$ cat src/rtl/mult_share_arb.sv
// mult_share_arb
// Shares one sign-magnitude Q0.9 fractional multiplier among NREQ requesters.
// A round-robin arbiter grants one request per cycle into a two-stage
// registered pipeline. Each result is tagged with the issuing requester ID.
//
// Ports:
//   clk        - rising-edge clock
//   rst_n      - asynchronous active-low reset
//   req_valid  - per-requester request valid
//   req_ready  - per-requester accept (one-hot or zero)
//   req_a      - packed operand A, requester i in bits [10i+9:10i]
//   req_b      - packed operand B, same packing as req_a
//   res_valid  - result valid
//   res_ready  - downstream accept
//   res_c      - product, sign-magnitude Q0.9
//   res_id     - index of the requester that issued the result
//   op_count   - saturating count of completed results
//   busy       - high while either pipeline stage holds an entry
module mult_share_arb #(
    parameter int NREQ = 4,
    parameter int IDW  = 2,
    parameter int CNTW = 16
) (
    input  logic                 clk,
    input  logic                 rst_n,
    input  logic [NREQ-1:0]      req_valid,
    output logic [NREQ-1:0]      req_ready,
    input  logic [NREQ*10-1:0]   req_a,
    input  logic [NREQ*10-1:0]   req_b,
    output logic                 res_valid,
    input  logic                 res_ready,
    output logic [9:0]           res_c,
    output logic [IDW-1:0]       res_id,
    output logic [CNTW-1:0]      op_count,
    output logic                 busy
);

    logic [IDW-1:0]  rrPtr_q, rrPtr_d;
    logic            s1Valid_q, s1Valid_d;
    logic [9:0]      s1A_q, s1A_d;
    logic [9:0]      s1B_q, s1B_d;
    logic [IDW-1:0]  s1Id_q, s1Id_d;
    logic            s2Valid_q, s2Valid_d;
    logic [9:0]      resC_q, resC_d;
    logic [IDW-1:0]  resId_q, resId_d;
    logic [CNTW-1:0] opCount_q, opCount_d;

    logic            winFound;
    logic [IDW-1:0]  winIdx;
    logic            s2Adv;
    logic            s1Free;
    logic            accept;
    logic            outXfer;
    logic [17:0]     prod;

    // Pipeline flow control: stage 2 can take stage 1's entry when it is
    // empty or being drained this cycle, and stage 1 can take a new request
    // when it is empty or moving forward, so all three can happen together.
    assign s2Adv   = s1Valid_q & (~s2Valid_q | res_ready);
    assign s1Free  = ~s1Valid_q | s2Adv;
    assign accept  = winFound & s1Free;
    assign outXfer = s2Valid_q & res_ready;

    // Round-robin search starting at the pointer and wrapping around. The
    // index is kept below NREQ, so upper ID bits stay zero automatically.
    always_comb begin
        int idx;
        winFound = 1'b0;
        winIdx   = '0;
        idx      = 0;
        for (int k = 0; k < NREQ; k++) begin
            idx = int'(rrPtr_q) + k;
            if (idx >= NREQ) begin
                idx = idx - NREQ;
            end
            if (!winFound && req_valid[idx]) begin
                winFound = 1'b1;
                winIdx   = IDW'(idx);
            end
        end
    end

    // Only the winner sees ready, and only when stage 1 can take it.
    always_comb begin
        req_ready = '0;
        if (accept) begin
            req_ready[winIdx] = 1'b1;
        end
    end

    // Unsigned 9x9 magnitude product; the result keeps the top nine bits,
    // which truncates toward zero. The sign is a plain XOR, so a zero
    // magnitude may come out as negative zero.
    assign prod = {9'b0, s1A_q[8:0]} * {9'b0, s1B_q[8:0]};

    // Next-state logic for the pointer, both pipeline stages and the counter.
    always_comb begin
        rrPtr_d   = rrPtr_q;
        s1Valid_d = s1Valid_q;
        s1A_d     = s1A_q;
        s1B_d     = s1B_q;
        s1Id_d    = s1Id_q;
        s2Valid_d = s2Valid_q;
        resC_d    = resC_q;
        resId_d   = resId_q;
        opCount_d = opCount_q;

        if (accept) begin
            rrPtr_d = (winIdx == IDW'(NREQ - 1)) ? '0 : winIdx + 1'b1;
        end

        if (accept) begin
            s1Valid_d = 1'b1;
            s1A_d     = req_a[int'(winIdx) * 10 +: 10];
            s1B_d     = req_b[int'(winIdx) * 10 +: 10];
            s1Id_d    = winIdx;
        end else if (s2Adv) begin
            s1Valid_d = 1'b0;
        end

        if (s2Adv) begin
            s2Valid_d = 1'b1;
            resC_d    = {s1A_q[9] ^ s1B_q[9], prod[17:9]};
            resId_d   = s1Id_q;
        end else if (outXfer) begin
            s2Valid_d = 1'b0;
        end

        if (outXfer && !(&opCount_q)) begin
            opCount_d = opCount_q + 1'b1;
        end
    end

    // State registers; reset throws away anything in flight.
    always_ff @(posedge clk or negedge rst_n) begin
        if (!rst_n) begin
            rrPtr_q   <= '0;
            s1Valid_q <= 1'b0;
            s1A_q     <= '0;
            s1B_q     <= '0;
            s1Id_q    <= '0;
            s2Valid_q <= 1'b0;
            resC_q    <= '0;
            resId_q   <= '0;
            opCount_q <= '0;
        end else begin
            rrPtr_q   <= rrPtr_d;
            s1Valid_q <= s1Valid_d;
            s1A_q     <= s1A_d;
            s1B_q     <= s1B_d;
            s1Id_q    <= s1Id_d;
            s2Valid_q <= s2Valid_d;
            resC_q    <= resC_d;
            resId_q   <= resId_d;
            opCount_q <= opCount_d;
        end
    end

    assign res_valid = s2Valid_q;
    assign res_c     = resC_q;
    assign res_id    = resId_q;
    assign op_count  = opCount_q;
    assign busy      = s1Valid_q | s2Valid_q;

endmodule

$ cat config.mk
export PLATFORM = ihp-sg13g2
export DESIGN_NAME = mult_share_arb
export DESIGN_NICKNAME = d
export VERILOG_FILES = /design/src/rtl/mult_share_arb.sv
export SDC_FILE = /design/constraint.sdc
export NUM_CORES = 1
export LEC_CHECK = 0
export BUFFER_PORTS_ARGS = -buffer_cell sg13g2_buf_2
export CAP_MARGIN = 20
export CORE_AREA = 17 17 154 157
export CTS_CLUSTER_SIZE = 7
export DETAILED_ROUTE_END_ITERATION = 10
export DIE_AREA = 0 0 171 174
export PLACE_DENSITY = 0.82
export SLEW_MARGIN = 20
export SYNTH_ARGS = -nofsm -noshare
export SYNTH_HDL_FRONTEND = slang
export SYNTH_SLANG_ARGS = --single-unit
$ cat constraint.sdc
create_clock -name clk -period 3.77 [get_ports clk]
set_input_delay 0.1885 -clock clk [delete_from_list [all_inputs] [get_ports clk]]
set_output_delay 0.1885 -clock clk [all_outputs]
set_load 0.01 [all_outputs]
After elaboration in Yosys (flattened, before gate mapping)

Cells that the tools add are included.

Register bits: 54
Bits of input ports: 87
Output and inout port bits: 34

Add/sub/neg operators: 9
$mul: 2
Order comparisons: 10
Equal/unequal tests: 1
Shifts and indexed selects: 2
Mux-type cells: 32
Bitwise operators: 9
Reductions and logical operators: 12

Operators with widths:

| cell                  | number |
|---|---|
| $lt 32x4->1 const B   | 4 |
| $mux 32               | 4 |
| $shiftx 40x32->10     | 1 |
| $shiftx 40x7->10      | 1 |
| $mul 9x9->18          | 1 |
| $mux 1                | 17 |
| $add 16x1->16 const B | 1 |
| $reduce_and 16->1     | 1 |
| $sub 3x3->4 const B   | 3 |
| $mux 2                | 5 |
| $ge 3x3->1 const B    | 3 |
| $bmux 1 s2            | 4 |
| $add 2x2->3 const B   | 2 |
| $logic_and 1x1->1     | 5 |
| $mul 2x3->5 const B   | 1 |
| $logic_not 1->1       | 4 |
| $mux 4                | 1 |
| $reduce_bool 2->1     | 2 |
| $sub 2x3->4 const B   | 1 |
| $add 2x1->3 const B   | 1 |
| $and 1x1->1           | 3 |
| $ge 2x3->1 const B    | 1 |
| $lt 2x3->1 const B    | 1 |
| $or 1x1->1            | 3 |
| other kinds (6)       | 7 |

Longest topological paths before layout

Word-level depth: 20
Depth in mapped cells: 20
Mapped depth without buffers: 16

Worst setup path before layout

Ideal clock, no wire load.

Kind: flip-flop to flip-flop
Start point: register s1A_q[1]
End point: register resC_q[4], in the netlist res_c[4]
Setup time: 126 ps
Data arrival time: 2,487 ps
Required time: 3,644 ps
Path slack: 1,157 ps
Cell stages (with the launch flop): 20
Clock period less this slack: 2,613 ps
Cell sequence: dfrbpq_1 buf_2 buf_2 nand2_1 xnor2_1 xnor2_1 xnor2_1 buf_1 mux2_1 or3_1 a221oi_1 o21ai_1 o21ai_1 a21o_1 nand3_1 a221oi_1 buf_2 a21oi_1 mux2_1 nand3_1

Longest elaborated chain between the ends: 1

Ends and longest elaborated chain:

| element                | RTL line | text |
|---|---|---|
| start, declared        | 40       | `logic [9:0] s1A_q, s1A_d;` |
| start signal, assigned | 139      | `s1A_q <= '0;` |
| start signal, assigned | 149      | `s1A_q <= s1A_d;` |
| $mul 9x9->18           | 94       | `assign prod = {9'b0, s1A_q[8:0]} * {9'b0, s1B_q[8:0]};` |
| end signal, assigned   | 153      | `resC_q <= resC_d;` |
| end, declared          | 44       | `logic [9:0] resC_q, resC_d;` |

No other way between the ends.
A chain may end at the register's enable or synchronous reset.

Worst setup path in the final report

Start point: register s1A_q[5]
End point: register resC_q[4], in the netlist res_c[4]

The elaborated chain is that of the path after synthesis.

==> key figures <==
Detailed routing
  – Drt first-iter violations: 301
  – Drt first pass iters: 4
  – Mean routed wirelength per cell: 22.3 um
  – Total wire length: 20,700 um
  – Post-route ant nets: 0
  – DRC violations left: 0
  – Vias per cell: 6.13
  – Vias: 5,711

Placed design
  – Post-placement cell area: 11,800 sq um
  – GPL Wtd Cong: 0.614
  – Post-DP HPWL: 17,500 um
  – Number of port buffers: 120

Global route
  – Grt peak-use layer: Metal2
  – First-pass GRT wire length: 33,800 um
  – GR Util All Layers: 9.33%
  – GRT Metal3 Usage: 16.3%
  – Metal2 Use GR: 21.4%
  – Grt Metal4 use: 0%
  – Initial antenna violation count: 0
  – Vias in the first global route: 5,802
  – Overflow after GRT: 0
  – Largest net degree at the start of global routing: 9

STA
  – Clk_skew: 6.48 ps
  – Fin. max-slew vios: 0
  – Number of setup violations in the final report: 0
  – RSZ-0062 raised after global routing: false
  – Final min period: 3170 ps
  – Highest clock rate: 315 MHz
  – Fin Setup TNS: 0 ps
  – Rel. slew slack: 79.9%
  – Worst-Margin Slew: 503 ps
  – Fin Hold WS: 205 ps
  – Period utilisation layout: 84.2%
  – Max-fanout violation count: 0
  – Final hold vios: 0

Critical path
  – CP endpoint: res_c[4]$_DFFE_PN0P_
  – CP Class: reg2reg
  – Worst Path Max Fanout: 8
  – Endpoint class of the critical path: flop
  – CP Buf/Inv Count: 1
  – Top delay family on crit path: compound AO/OA/AOI/OAI gates
  – WP data arrival: 3280 ps
  – Crit path depth: 17
  – RR Startpoint: s1A_q[5]$_DFFE_PN0P_
  – Worst setup path start: s1A_q[5]$_DFFE_PN0P_
  – R2R setup slack: 600 ps
  – Worst endpoint required time: 3870 ps
  – Worst reg2reg endpoint: res_c[4]$_DFFE_PN0P_
  – Slowest-stage cell, CP: a221oi_1
  – CP peak stage delay: 350 ps
  – Worst setup SP type: flop
  – Worst Reg-to-Reg Cells: 17
  – Crit-path cells: buf_1 > a22oi_1 > o21ai_1 > xnor2_1 > xnor2_1 > xnor2_1 > mux2_1 > a221oi_1 > a221oi_1 > or2_1 > o21ai_1 > a21o_1 > nand3_1 > a221oi_1 > a21oi_1 > mux2_1 > nand3_1

Layout
  – Reg area: 2650 sq um
  – Final Instance Area: 12,000 sq um
  – Antenna Cells: 0
  – FILL cells: 998
  – Area occupied by multi-input gates: 7530 sq um
  – Synth-to-layout area growth: 11.0%
  – Layout cell share with drive strength beyond 1: 14.1%
  – Fin nets: 1,019

Worst hold path
  – Hold crit path type: in2async

Synthesis
  – Gate Count Post-Synth: 797
  – Mapped cell area: 10,800 sq um
  – Syn_nets: 884
  – Synth Flop Type: dfrbpq_1
  – Synth unique cells: 32
  – Yosys warning total: 1
  – Syn Area/Cell: 13.5 sq um
  – Synthesis-stage register bit count: 54
  – Sequential fraction of the synthesis area: 24.6%

Die
  – # Taps: 0
  – Die ar.: 29,800 sq um
  – Initial Util: 58.0%
  – Core area: 18,600 sq um
  – Die X: 171 um
  – Die Y: 174 um
  – Row count: 36
  – I/O Pins: 121

Clocking
  – CTS buffer count: 9
  – Clock Tree Buf Depth: 2
  – Worst-path clk slew: 50 ps
  – CTS tree: built
  – CTS hold repair buffers: 0
  – # H-tree levels: 3
  – Sink Count: 54
  – Post-CTS setup buffer count: 0
  – Post_cts resized: 0
  – Worst skew pair latency: 230 ps
  – Clk root buf: buf_4

Flow run
  – Max_cap viols: 0

Run status
  – Status: completed
-- kinds of logic (layout without fill, tap and decap cells) --
logic type	count (synthesis)	in the layout	synth area share, %
AOI/OAI and AO/OA	161	161	15.3
DFF	54	54	24.6
and+or+nand+nor	336	336	26.5
muxes	51	51	12.3
buffers and inverters	78	213	5.51
xor gates and xnor gates	117	117	15.8
-- flip-flops by register name, summed over array words and instances, names as in the netlist --
| register | cells |
|---|---|
| op_count | 16 |
| res_valid | 1 |
| s1A_q | 10 |
| s1B_q | 10 |
| res_c | 10 |
| rrPtr_q | 2 |
| s1Valid_q | 1 |
| res_id | 2 |
| s1Id_q | 2 |
-- worst min-delay path by stage --
stage | startpoint | to | cells past startpoint
finish | rst_n | s1B_q[9]$_DFFE_PN0P_ | 1
global route | rst_n | s1B_q[9]$_DFFE_PN0P_ | 1
CTS | rst_n | s1B_q[9]$_DFFE_PN0P_ | 1
detailed placement | res_c[2]$_DFFE_PN0P_ | res_c[2]$_DFFE_PN0P_ | 2
global placement | res_c[6]$_DFFE_PN0P_ | res_c[6]$_DFFE_PN0P_ | 2
floorplan | s1Id_q[1]$_DFFE_PN0P_ | s1Id_q[1]$_DFFE_PN0P_ | 2
-- synthesized netlist by cell type, types with 16 or more instances --
library cell | number | area [sq um]
a22oi_1 | 18 | 195
buf_1 | 38 | 276
or2_1 | 21 | 191
inv_1 | 24 | 131
mux2_1 | 31 | 562
a21o_1 | 19 | 241
nand2_1 | 126 | 914
xnor2_1 | 98 | 1420
o21ai_1 | 68 | 617
xor2_1 | 19 | 276
nor2_1 | 61 | 443
nand3_1 | 20 | 181
and2_1 | 25 | 227
nand4_1 | 16 | 174
a21oi_1 | 40 | 363
dfrbpq_1 | 54 | 2650
mux4_1 | 20 | 762
nor3_1 | 17 | 154
-- per-stage QoR --
step / util, % / setup WS [ps] / instances
2_1_floorplan: - / 1160 / 797
3_3_place_gp: 63.7 / 754 / 921
3_5_place_dp: 63.7 / 649 / 921
4_1_cts: 64.5 / 623 / 932
5_1_grt: 64.5 / 303 / 932
6_report: 64.5 / 597 / 932
-- layout by cell type, fill, tap and decap left out, types with 6 or more instances in the layout --
master	Yosys	layout
buf_4	5	9
nor3_1	17	17
or3_1	9	9
nand3_1	20	20
xnor2_1	98	98
nand2b_1	13	13
inv_1	24	26
a21o_1	19	19
nand2_1	126	126
or2_1	21	21
buf_1	38	58
and3_1	7	7
mux2_1	31	31
xor2_1	19	19
dfrbpq_1	54	54
nor2b_1	6	6
o21ai_1	68	68
mux4_1	20	20
nand4_1	16	16
a221oi_1	15	15
a22oi_1	18	18
nor2_1	61	61
buf_2	10	120
nand3b_1	6	6
a21oi_1	40	40
and2_1	25	25
-- layer usage --
metal	wire (um)	share of wire, %
Metal5	50	0.24
Metal4	615	3.0
Metal3	9880	48
Metal2	10200	49
-- layout make-up --
cell class	instances	share of cell area, %
Sequential cell	54	22.1
Timing Repair Buffer	178	12.6
Clock inverter	2	0.0910
Multi-Input combinational cell	665	63.0
Inverter	24	1.09
Clock buffer	9	1.09
Power is left out: the tool's default activity adds up to more than one toggle a clock period on the data nets, which glitch-free logic cannot reach.
